[config.mk]
export PLATFORM = ihp-sg13g2
export DESIGN_NAME = piso_serializer_tx
export DESIGN_NICKNAME = d
export VERILOG_FILES = /design/src/rtl/piso_pkg.sv /design/src/rtl/piso_bit_counter.sv /design/src/rtl/piso_serializer_tx.sv
export SDC_FILE = /design/constraint.sdc
export NUM_CORES = 1
export LEC_CHECK = 0
export ABC_AREA = 1
export BUFFER_PORTS_ARGS = -buffer_cell sg13g2_buf_2
export CAP_MARGIN = 20
export CORE_MARGIN = 25
export CORE_UTILIZATION = 25
export DETAILED_ROUTE_END_ITERATION = 12
export PLACE_DENSITY = 0.5
export SLEW_MARGIN = 25
export SYNTH_ARGS = -nofsm -noshare
export SYNTH_HDL_FRONTEND = slang
export SYNTH_HIERARCHICAL = 1
export SYNTH_SLANG_ARGS = --single-unit
[constraint.sdc]
create_clock -name Clk_In -period 1.56 [get_ports Clk_In]
set_input_delay 0.078 -clock Clk_In [delete_from_list [all_inputs] [get_ports Clk_In]]
set_output_delay 0.078 -clock Clk_In [all_outputs]
set_load 0.02 [all_outputs]
[src/rtl/piso_pkg.sv]
// Shared types and constants for the PISO serializer family.
// Optional build macro used by the top: PISO_BACK_TO_BACK_EN.
package piso_pkg;

  localparam int PISO_DATA_WIDTH = 32;

  typedef enum logic [0:0] {
    PISO_IDLE  = 1'b0,
    PISO_SHIFT = 1'b1
  } piso_state_e;

  // Counter width able to hold width-1; never narrower than one bit.
  function automatic int piso_count_width(input int width);
    if (width <= 2) begin
      piso_count_width = 1;
    end else begin
      piso_count_width = $clog2(width);
    end
  endfunction

endpackage

[src/rtl/piso_bit_counter.sv]
// Loadable down-counter with enable and zero flag; saturates at zero.
module piso_bit_counter #(
  parameter int WIDTH = 5
) (
  input  logic             Clk_In,
  input  logic             Reset_In,
  input  logic             enable,
  input  logic             load,
  input  logic [WIDTH-1:0] load_value,
  output logic [WIDTH-1:0] count,
  output logic             zero
);

  logic [WIDTH-1:0] count_r;

  // Load has priority over decrement; nothing moves while disabled.
  always_ff @(posedge Clk_In or posedge Reset_In) begin
    if (Reset_In) begin
      count_r <= {WIDTH{1'b0}};
    end else if (enable) begin
      if (load) begin
        count_r <= load_value;
      end else if (count_r != {WIDTH{1'b0}}) begin
        count_r <= count_r - WIDTH'(1);
      end else begin
        count_r <= count_r;
      end
    end else begin
      count_r <= count_r;
    end
  end

  assign count = count_r;
  assign zero  = (count_r == {WIDTH{1'b0}});

endmodule

[src/rtl/piso_serializer_tx.sv]
// MSB-first parallel-in serial-out transmitter with valid/ready load.
// Build macro PISO_BACK_TO_BACK_EN allows reload in the last bit cycle.
module piso_serializer_tx
  import piso_pkg::*;
#(
  parameter int DATA_WIDTH = PISO_DATA_WIDTH
) (
  input  logic                  Clk_In,
  input  logic                  Reset_In,
  input  logic                  Enable_In,
  input  logic                  Load_Valid_In,
  output logic                  Load_Ready_Out,
  input  logic [DATA_WIDTH-1:0] Parallel_Data_In,
  output logic                  Serial_Data_Out,
  output logic                  Shift_Data_Signal_Out,
  output logic                  Busy_Out,
  output logic                  Done_Out
);

  localparam int CW = piso_count_width(DATA_WIDTH);

  piso_state_e           state_r;
  piso_state_e           state_next_s;
  logic [DATA_WIDTH-1:0] shift_r;
  logic [CW-1:0]         bit_count_s;
  logic                  count_zero_s;
  logic                  count_en_s;
  logic                  done_r;
  logic                  ready_s;
  logic                  load_fire_s;
  logic                  in_shift_s;

  assign in_shift_s  = (state_r == PISO_SHIFT);
  assign load_fire_s = Load_Valid_In & ready_s;
  assign count_en_s  = Enable_In & (in_shift_s | load_fire_s);

  // Ready is forced low while reset is held so nothing is offered early.
  always_comb begin
    ready_s = 1'b0;
    if (Reset_In || !Enable_In) begin
      ready_s = 1'b0;
    end else begin
      case (state_r)
        PISO_IDLE:  ready_s = 1'b1;
`ifdef PISO_BACK_TO_BACK_EN
        PISO_SHIFT: ready_s = count_zero_s;
`else
        PISO_SHIFT: ready_s = 1'b0;
`endif
        default:    ready_s = 1'b0;
      endcase
    end
  end

  // State register; a low enable freezes the frame in place.
  always_ff @(posedge Clk_In or posedge Reset_In) begin
    if (Reset_In) begin
      state_r <= PISO_IDLE;
    end else if (Enable_In) begin
      state_r <= state_next_s;
    end else begin
      state_r <= state_r;
    end
  end

  // Next-state logic.
  always_comb begin
    state_next_s = state_r;
    case (state_r)
      PISO_IDLE: begin
        if (load_fire_s) begin
          state_next_s = PISO_SHIFT;
        end else begin
          state_next_s = PISO_IDLE;
        end
      end
      PISO_SHIFT: begin
        if (count_zero_s && !load_fire_s) begin
          state_next_s = PISO_IDLE;
        end else begin
          state_next_s = PISO_SHIFT;
        end
      end
      default: state_next_s = PISO_IDLE;
    endcase
  end

  // Output decode; serial line holds through a disabled stretch because shift_r does.
  always_comb begin
    Serial_Data_Out       = 1'b0;
    Shift_Data_Signal_Out = 1'b0;
    Busy_Out              = 1'b0;
    if (in_shift_s) begin
      Serial_Data_Out       = shift_r[DATA_WIDTH-1];
      Shift_Data_Signal_Out = Enable_In;
      Busy_Out              = 1'b1;
    end else begin
      Serial_Data_Out       = 1'b0;
      Shift_Data_Signal_Out = 1'b0;
      Busy_Out              = 1'b0;
    end
  end

  assign Load_Ready_Out = ready_s;
  assign Done_Out       = done_r & Enable_In;

  // Shift register: load on handshake, else shift left with zero fill.
  always_ff @(posedge Clk_In or posedge Reset_In) begin
    if (Reset_In) begin
      shift_r <= {DATA_WIDTH{1'b0}};
    end else if (Enable_In && load_fire_s) begin
      shift_r <= Parallel_Data_In;
    end else if (Enable_In && in_shift_s) begin
      shift_r <= {shift_r[DATA_WIDTH-2:0], 1'b0};
    end else begin
      shift_r <= shift_r;
    end
  end

  // Done marks the cycle after the final bit, including a back-to-back reload.
  always_ff @(posedge Clk_In or posedge Reset_In) begin
    if (Reset_In) begin
      done_r <= 1'b0;
    end else if (Enable_In) begin
      done_r <= in_shift_s & count_zero_s;
    end else begin
      done_r <= done_r;
    end
  end

  piso_bit_counter #(
    .WIDTH (CW)
  ) u_bit_counter (
    .Clk_In     (Clk_In),
    .Reset_In   (Reset_In),
    .enable     (count_en_s),
    .load       (load_fire_s),
    .load_value (CW'(DATA_WIDTH - 1)),
    .count      (bit_count_s),
    .zero       (count_zero_s)
  );

endmodule
==> impl_metrics.tcl, run 1 <==
set metrics [dict create \
    p_int_mw 2.688 \
    die_h_um 181.6 \
    grt_setup_unrepaired "false" \
    clockRootBuffer "buf_4" \
    die_area_mm2 0.03299 \
    swShare_pct 28.91 \
    grt_pass1_wl_um 14750 \
    vias 2153 \
    cts_buffer_depth 2 \
    n_antenna_cell 0 \
    netlist_area_mm2 0.004333 \
    power.share.combinational_pct 29.6 \
    clk_pin_slew_worst_paths_ns 0.04 \
    hold_viol 0 \
    grt_use_total_pct 3.925 \
    cts_tree "built" \
    wl_metal3_um 4091 \
    pin_count 41 \
    yosysWarnings 4 \
    grt_max_degree 9 \
    cts_setup_buffers 0 \
    skew_ns 0.004342 \
    irDropWorstVdd_mv 9.660 \
    syn_avg_cell_area_um2 12.74 \
    finalWirelength_um 9059 \
    ys_types 21 \
    switchingPower_mw 1.094 \
    leakage_nw 752.5 \
    place_inst 397 \
    place_congestion 0.4829 \
    drt_iter0_drc 65 \
    fmax_mhz 795.5 \
    synth.area.top_cells "dfrbpq_1 (44%), nand2_1 (19%), nand3_1 (7.1%)" \
    drv_slew 0 \
    cts_buffers 9 \
    antenna_found_initial 0 \
    drc 0 \
    syn2layout_area_growth_pct 12.02 \
    cts.sinks 39 \
    portBuffers 40 \
    taps 0 \
    metal2_length_um 4824 \
    min_period_ns 1.257 \
    grt-ovfl-total 0 \
    arrival_ns 1.18 \
    power_density_mw_per_mm2 779.4 \
    final_layout_size_suffix_gt1_share_pct 14.95 \
    required_ns 1.48 \
    relSlewSlack_pct 90.27 \
    firstDrtPassIters 4 \
    synth-seq-cells 39 \
    critPathCaptureType "output port" \
    instances_no_fill 408 \
    outcome "finished clean" \
    avgViaCountPerCell 5.277 \
    ant_nets 0 \
    synth_top_cell_by_area "dfrbpq_1" \
    power.clock.fraction_pct 11.9 \
    synth_cells 340 \
    criticalPathCategory "reg2out" \
    dr_wl_metal4_um 143 \
    dominantRegCellSynth "dfrbpq_1" \
    cts_max_level 3 \
    ys_seq_area_share_pct 44.10 \
    hold_ws_ns 0.08691 \
    die_width_um 181.6 \
    start_kind "flop" \
    hp-class "in2reg" \
    fillCellCount 1214 \
    wl_per_cell_um 22.20 \
    finalCritPeriodShare_pct 80.58 \
    final_nets 445 \
    core-area_mm2 0.01684 \
    seqPwrFrac_pct 58.5 \
    drv_fanout 0 \
    tightest_slew_ns 0.2441 \
    synth_top_area_share_pct 44.10 \
    setup_tns_ns 0 \
    post_cts_resized 0 \
    setup_viol 0 \
    yosysMostFrequentCell "nand2_1" \
    initial_core_util_pct 25.73 \
    synthTopCellsByCount "nand2_1 (115), inv_1 (43), dfrbpq_1 (39)" \
    grt_pass1_vias 2306 \
    row_count 34 \
    path_max_fanout 7 \
    dp_hpwl_um 7167 \
    maxCapViolCount 0 \
    clock_latency_ns 0.23 \
]
sequential cells by signal, summed over array words and instances, names as in the netlist:
register	flops
u_bit_counter/count	5
in_shift_s	1
shift_r	32
done_r	1
layer usage:
metal | share of wire [%] | global-route usage [%] | up-vias
Metal1 | - | - | 1208
Metal2 | 53 | 9.813 | 922
Metal3 | 45 | 6.271 | 23
Metal4 | 1.6 | 0 | 0
Metal5 | 0 | 0 | -
kinds of logic after synthesis:
group,Yosys count,synth area share [%]
AOI/OAI and AO/OA,38,7.998
xor gates and xnor gates,1,0.3350
buffers and inverters,65,12.02
DFF,39,44.10
other,1,0.1675
and+or+nand+nor,196,35.39
timing repair:
action / CTS / global route
hold endpoints to repair: 0 / 1
endpoints found under the setup margin: 0 / 0
hold buffers: 0 / 1
final timing paths:
path | from | endpoint | slack (ns) | cells after the start
setup / recovery | in_shift_s$_DFFE_PP0P_ | Load_Ready_Out | 0.30 | 4
hold / removal | Enable_In | done_r$_DFFE_PP0P_ | 0.09 | 4
setup reg to reg | in_shift_s$_DFFE_PP0P_ | shift_r[5]$_DFFE_PP0P_ | 0.43 | 6
min in group asynchronous | Reset_In | u_bit_counter/count[4]$_DFFE_PP0P_ | 0.20 | 2
hold reg to reg | shift_r[25]$_DFFE_PP0P_ | shift_r[25]$_DFFE_PP0P_ | 0.30 | 2
max in group asynchronous | Reset_In | shift_r[5]$_DFFE_PP0P_ | 0.67 | 5
area by class of cell:
| class | count | area, um2 | share of cell area, % |
|---|---|---|---|
| repair buffers | 74 | 622.3 | 12.82 |
| flip-flops and latches | 39 | 1911 | 39.36 |
| clock inverters | 1 | 5.443 | 0.1121 |
| inverters | 45 | 254.0 | 5.234 |
| multi-input cells | 235 | 1894 | 39.03 |
| tie cells | 5 | 36.29 | 0.7477 |
| clock buffers | 9 | 130.6 | 2.692 |
per-stage QoR:
stage	total power [mW]	setup WS [ns]	util [%]	instance area [um2]
after global placement	3.345	0.3975	27.91	4701
final	3.783	0.3029	28.82	4854
after floorplan	3.072	0.2738	-	4364
after detailed placement	3.362	0.3545	27.91	4701
after global routing	4.074	0.1409	28.82	4854
after CTS	3.818	0.2416	28.72	4837
power groups by stage:
stage          clock network [mW]  registers (mW)  logic [mW]
2_1_floorplan                   0            2.18       0.888
3_3_place_gp                    0            2.23        1.11
3_5_place_dp                    0            2.23        1.13
4_1_cts                     0.466            2.22        1.14
5_1_grt                     0.504            2.25        1.32
6_report                    0.450            2.21        1.12
cell usage in the layout, fill, tap and decap left out, types with 2 or more instances in the layout:
| cell type | instances |
|---|---|
| nand2_2 | 2 |
| inv_1 | 43 |
| o21ai_1 | 6 |
| dfrbpq_1 | 39 |
| inv_2 | 2 |
| buf_2 | 42 |
| buf_4 | 9 |
| tiehi | 5 |
| nand2_1 | 115 |
| buf_1 | 31 |
| nand3_1 | 34 |
| nor3_2 | 3 |
| a21oi_1 | 31 |
| nor2_1 | 38 |
critical path: stages, from the launching register on:
cell      delay [ns]
dfrbpq_1        0.25
nor3_2          0.25
buf_2           0.17
buf_1           0.15
buf_2           0.14
(Power assumes the default switching activity.)
==> run 2: changes to the inputs <==
--- a/config.mk
+++ b/config.mk
@@ -11,7 +11,7 @@
 export CORE_MARGIN = 25
 export CORE_UTILIZATION = 25
 export DETAILED_ROUTE_END_ITERATION = 12
-export PLACE_DENSITY = 0.5
+export PLACE_DENSITY = 0.48
 export SLEW_MARGIN = 25
 export SYNTH_ARGS = -nofsm -noshare
 export SYNTH_HDL_FRONTEND = slang
==> constraint.sdc (replaced) <==
create_clock -name Clk_In -period 1.2 [get_ports Clk_In]
set_input_delay 0.06 -clock Clk_In [delete_from_list [all_inputs] [get_ports Clk_In]]
set_output_delay 0.06 -clock Clk_In [all_outputs]
set_load 0.02 [all_outputs]
==> run 2 against run 1 <==
Compared with the run above:
- routed wire length decreased by 1.7%
- total power increased by 31%
- critical path depth increased by 3
- first-iteration DRC count increased by 55%
==> impl_metrics.tcl, run 2 (synthesis results as in run 1) <==
set metrics [dict create \
    ant_nets 0 \
    fillCellCount 1214 \
    min_period_ns 1.057 \
    hold_viol 0 \
    die_h_um 181.6 \
    pin_count 41 \
    post-route-util_pct 29.08 \
    clockRootBuffer "buf_4" \
    maxCapViolCount 0 \
    portBuffers 40 \
    power_density_mw_per_mm2 1008 \
    metal2_length_um 4862 \
    setup_tns_ns 0 \
    required_ns 1.31 \
    setup_viol 0 \
    finalWirelength_um 8906 \
    initial_core_util_pct 25.73 \
    die_area_mm2 0.03299 \
    drv_fanout 0 \
    drv_slew 0 \
    layout_setup_ws_ns 0.1432 \
    largest_register_ffs 32 \
    drt_iter0_drc 101 \
    regMostFlops "shift_r" \
    place_congestion 0.4818 \
    grt_max_degree 9 \
    cts_buffer_depth 2 \
    finalCritPeriodShare_pct 88.07 \
    cts_tree "built" \
    vias 2130 \
    fmax_mhz 946.3 \
    final_layout_size_suffix_gt1_share_pct 16.34 \
    antenna_found_initial 0 \
    layout_common_cells "nand2_1 (115), buf_2 (47), inv_1 (43)" \
    cts.sinks 39 \
    grt_pass1_vias 2287 \
    irDropWorstVdd_mv 15.92 \
    place_worst_setup_slack_ns -0.0003314 \
    arrival_ns 1.17 \
    path_max_fanout 8 \
    dr_wl_metal4_um 46 \
    n_antenna_cell 0 \
    placed_cell_area_mm2 0.004696 \
    clock_latency_ns 0.23 \
    start_kind "flop" \
    clk_pin_slew_worst_paths_ns 0.05 \
    tightest_slew_ns 0.2319 \
    core-area_mm2 0.01684 \
    outcome "finished clean" \
    cts_max_level 3 \
    die_width_um 181.6 \
    cts_buffers 9 \
    wl_per_cell_um 21.72 \
    grt_pass1_wl_um 14250 \
    avgViaCountPerCell 5.195 \
    row_count 34 \
    final_nets 447 \
    critPathCaptureType "flop" \
    leakage_nw 753.9 \
    power_mw 4.938 \
    grt-ovfl-total 0 \
    dp_hpwl_um 6929 \
    criticalPathCategory "reg2reg" \
    final_area_mm2 0.004897 \
    taps 0 \
    grt_setup_unrepaired "false" \
    relSlewSlack_pct 90.75 \
    grt_use_total_pct 3.810 \
    drc 0 \
    final_common_cell "nand2_1" \
    skew_ns 0.006429 \
    hp-class "in2reg" \
    ff2ff_setup_slack_ns 0.14 \
    firstDrtPassIters 4 \
    wl_metal3_um 3997 \
    syn2layout_area_growth_pct 13.02 \
]
run 2: changes by cell type in the layout (fill, tap and decap cells not counted):
| cell | previous run | this run |
|---|---|---|
| buf_8 | 0 | 1 |
| inv_2 | 2 | 1 |
| buf_1 | 31 | 27 |
| buf_2 | 42 | 47 |
| inv_4 | 1 | 2 |
run 2: final timing paths:
check | start | to | cells past startpoint
min in group asynchronous | Reset_In | shift_r[31]$_DFFE_PP0P_ | 2
hold / removal | Enable_In | done_r$_DFFE_PP0P_ | 4
hold reg to reg | done_r$_DFFE_PP0P_ | done_r$_DFFE_PP0P_ | 2
setup / recovery | in_shift_s$_DFFE_PP0P_ | shift_r[9]$_DFFE_PP0P_ | 7
max in group asynchronous | Reset_In | shift_r[7]$_DFFE_PP0P_ | 4
setup reg to reg | in_shift_s$_DFFE_PP0P_ | shift_r[9]$_DFFE_PP0P_ | 7
run 2: timing repair:
item,in CTS,in global routing
setup endpoints to repair,2,12
setup buffers,3,1
hold buffers,1,0
pin swaps,1,0
gates resized for setup,0,1
hold endpoints to repair,1,0
run 2: layer usage:
layer / track usage, % / vias up / share of wire, %
Metal2: 9.235 / 906 / 55
Metal5: 0 / - / 0
Metal3: 6.313 / 9 / 45
Metal1: - / 1215 / -
Metal4: 0 / 0 / 0.52
run 2: cell type report:
cell class	count	area [um2]	area share, %
Clock buffer	9	130.6	2.668
Tie cell	5	36.29	0.7410
Multi-Input combinational cell	235	1894	38.68
Clock inverter	1	5.443	0.1112
Inverter	45	257.6	5.261
Timing Repair Buffer	76	662.3	13.52
Sequential cell	39	1911	39.01
run 2: per-stage QoR:
stage,hold slack [ns],instances
final,0.06458,410
after global routing,0.04948,410
after CTS,0.05439,409
after detailed placement,0.2392,395
after global placement,0.2408,395
after floorplan,0.1594,344
run 2: where the power goes:
part / switching, mW / total, mW / internal (mW)
Sequential: 0.243 / 2.88 / 2.64
Combinational: 0.881 / 1.48 / 0.600
Clock: 0.299 / 0.578 / 0.277
run 2: worst max-delay path, stage by stage, from the launching register on:
cell      delay, ns
dfrbpq_1       0.26
nor3_2         0.12
buf_8          0.11
buf_1          0.07
buf_1          0.16
nand3_1        0.12
nand2_1        0.07
nand2_1        0.04
==> run 3: changes to the inputs <==
--- a/config.mk
+++ b/config.mk
@@ -11,6 +11,7 @@
 export CORE_MARGIN = 25
 export CORE_UTILIZATION = 25
 export DETAILED_ROUTE_END_ITERATION = 12
+export MAX_ROUTING_LAYER = Metal4
 export PLACE_DENSITY = 0.48
 export SLEW_MARGIN = 25
 export SYNTH_ARGS = -nofsm -noshare
==> run 3 against run 2 <==
Compared with the run above:
- clock power is essentially flat
- sequential cell count is the same
- highest routed layer unchanged
- fmax grew 0.13%
- via count shrank 0.85%
- sequential power is essentially flat
==> impl_metrics.tcl, run 3 (synthesis results as in run 1) <==
set metrics [dict create \
    clockRootBuffer "buf_4" \
    ant_nets 0 \
    outcome "finished clean" \
    largest_register_ffs 32 \
    syn2layout_area_growth_pct 13.02 \
    pin_count 41 \
    die_h_um 181.6 \
    swShare_pct 28.89 \
    finalWirelength_um 8930 \
    grt_max_degree 9 \
    n_antenna_cell 0 \
    fmax_mhz 947.4 \
    initial_core_util_pct 25.73 \
    drv_slew 0 \
    leakage_nw 753.9 \
    ff2ff_setup_slack_ns 0.14 \
    cts_max_level 3 \
    power.clock.fraction_pct 11.7 \
    relSlewSlack_pct 90.44 \
    antenna_found_initial 0 \
    cts_tree "built" \
    p_int_mw 3.514 \
    r2r-start "in_shift_s$_DFFE_PP0P_" \
    multi_input_area_mm2 0.001894 \
    seqPwrFrac_pct 58.3 \
    fillCellCount 1214 \
    criticalPathCategory "reg2reg" \
    min_to "done_r$_DFFE_PP0P_" \
    dp_hpwl_um 6929 \
    min_period_ns 1.055 \
    final_common_cell "nand2_1" \
    cts_buffers 9 \
    clk_pin_slew_worst_paths_ns 0.05 \
    required_ns 1.31 \
    die_width_um 181.6 \
    path_max_fanout 6 \
    hp-start "Enable_In" \
    grt_setup_unrepaired "false" \
    tightest_slew_ns 0.2398 \
    final-seq-area_mm2 0.001911 \
    layout_common_cells "nand2_1 (115), buf_2 (47), inv_1 (43)" \
    power.share.combinational_pct 30.0 \
    finalCritPeriodShare_pct 87.96 \
    cts_buffer_depth 2 \
    switchingPower_mw 1.428 \
    maxCapViolCount 0 \
    grt_pass1_wl_um 14300 \
    final_layout_size_suffix_gt1_share_pct 16.34 \
    core-area_mm2 0.01684 \
    grt_use_total_pct 5.286 \
    vias 2112 \
    arrival_ns 1.16 \
    portBuffers 40 \
    avgViaCountPerCell 5.151 \
    grt-ovfl-total 0 \
    regToRegEndpoint "shift_r[31]$_DFFE_PP0P_" \
    drc 0 \
    hp-class "in2reg" \
    place_congestion 0.5936 \
    final_nets 447 \
    start_kind "flop" \
    firstDrtPassIters 4 \
    row_count 34 \
    setup_tns_ns 0 \
    cts.sinks 39 \
    clock_latency_ns 0.22 \
    die_area_mm2 0.03299 \
    post-route-util_pct 29.08 \
    holdPathStages 4 \
    drt_iter0_drc 107 \
    regMostFlops "shift_r" \
    taps 0 \
    grt_pass1_vias 2295 \
    drv_fanout 0 \
    setup_viol 0 \
    hold_viol 0 \
    wl_per_cell_um 21.78 \
    irDropWorstVdd_mv 16.08 \
    skew_ns 0.006390 \
    power_density_mw_per_mm2 1009 \
    critPathCaptureType "flop" \
    worstRegToRegCells 7 \
]
run 3: cell type report:
class	instances	area share, %
Tie cell	5	0.7410
Inverter	45	5.261
Timing Repair Buffer	76	13.52
Clock buffer	9	2.668
Multi-Input combinational cell	235	38.68
Sequential cell	39	39.01
Clock inverter	1	0.1112
run 3: critical path, stage by stage (launching register included):
cell and delay, ns:
dfrbpq_1 0.26, nor3_2 0.12, buf_8 0.11, buf_2 0.10, buf_1 0.12, nand3_1 0.12, nand2_1 0.06, nand2_1 0.05
run 3: metal layers:
layer / global-route usage (%) / vias up / wire, um
Metal1: - / 1216 / -
Metal4: 0 / 0 / 85
Metal3: 6.292 / 11 / 3973
Metal5: - / - / 0
Metal2: 9.275 / 885 / 4870
run 3: how the worst max path moves through the flow:
stage                                start  slack, ns                                  to  cells past startpoint
finish              in_shift_s$_DFFE_PP0P_       0.14             shift_r[31]$_DFFE_PP0P_                      7
global route        in_shift_s$_DFFE_PP0P_      0.004               Shift_Data_Signal_Out                      4
CTS                 in_shift_s$_DFFE_PP0P_       0.06               Shift_Data_Signal_Out                      4
detailed placement  in_shift_s$_DFFE_PP0P_    -0.0003              shift_r[9]$_DFFE_PP0P_                      5
global placement    in_shift_s$_DFFE_PP0P_      0.008              shift_r[9]$_DFFE_PP0P_                      5
floorplan                         Reset_In       0.09  u_bit_counter/count[3]$_DFFE_PP0P_                      9
run 3: timing repair:
action | in CTS | in global routing
gates resized for setup | 0 | 1
setup buffers | 3 | 1
endpoints found under the setup margin | 2 | 12
hold buffers | 1 | 0
endpoints found under the hold margin | 1 | 0
pin swaps | 1 | 0
run 3: power groups by stage:
| stage | sequential [mW] | clock [mW] | combinational, mW |
|---|---|---|---|
| CTS | 2.88 | 0.597 | 1.49 |
| finish | 2.88 | 0.580 | 1.48 |
| global route | 2.93 | 0.651 | 1.74 |
| global placement | 2.90 | 0 | 1.46 |
| detailed placement | 2.90 | 0 | 1.47 |
| floorplan | 2.84 | 0 | 1.16 |
run 3: through the flow:
step	std cells	hold slack (ns)	instance area, um2	worst slack, ns	power [mW]
after floorplan	344	0.1594	4367	0.09235	3.994
after global placement	395	0.2408	4696	0.008368	4.356
after detailed placement	395	0.2392	4696	-0.0003314	4.373
after CTS	409	0.05439	4872	0.05705	4.969
after global routing	410	0.05133	4897	0.004034	5.325
final	410	0.06572	4897	0.1445	4.942
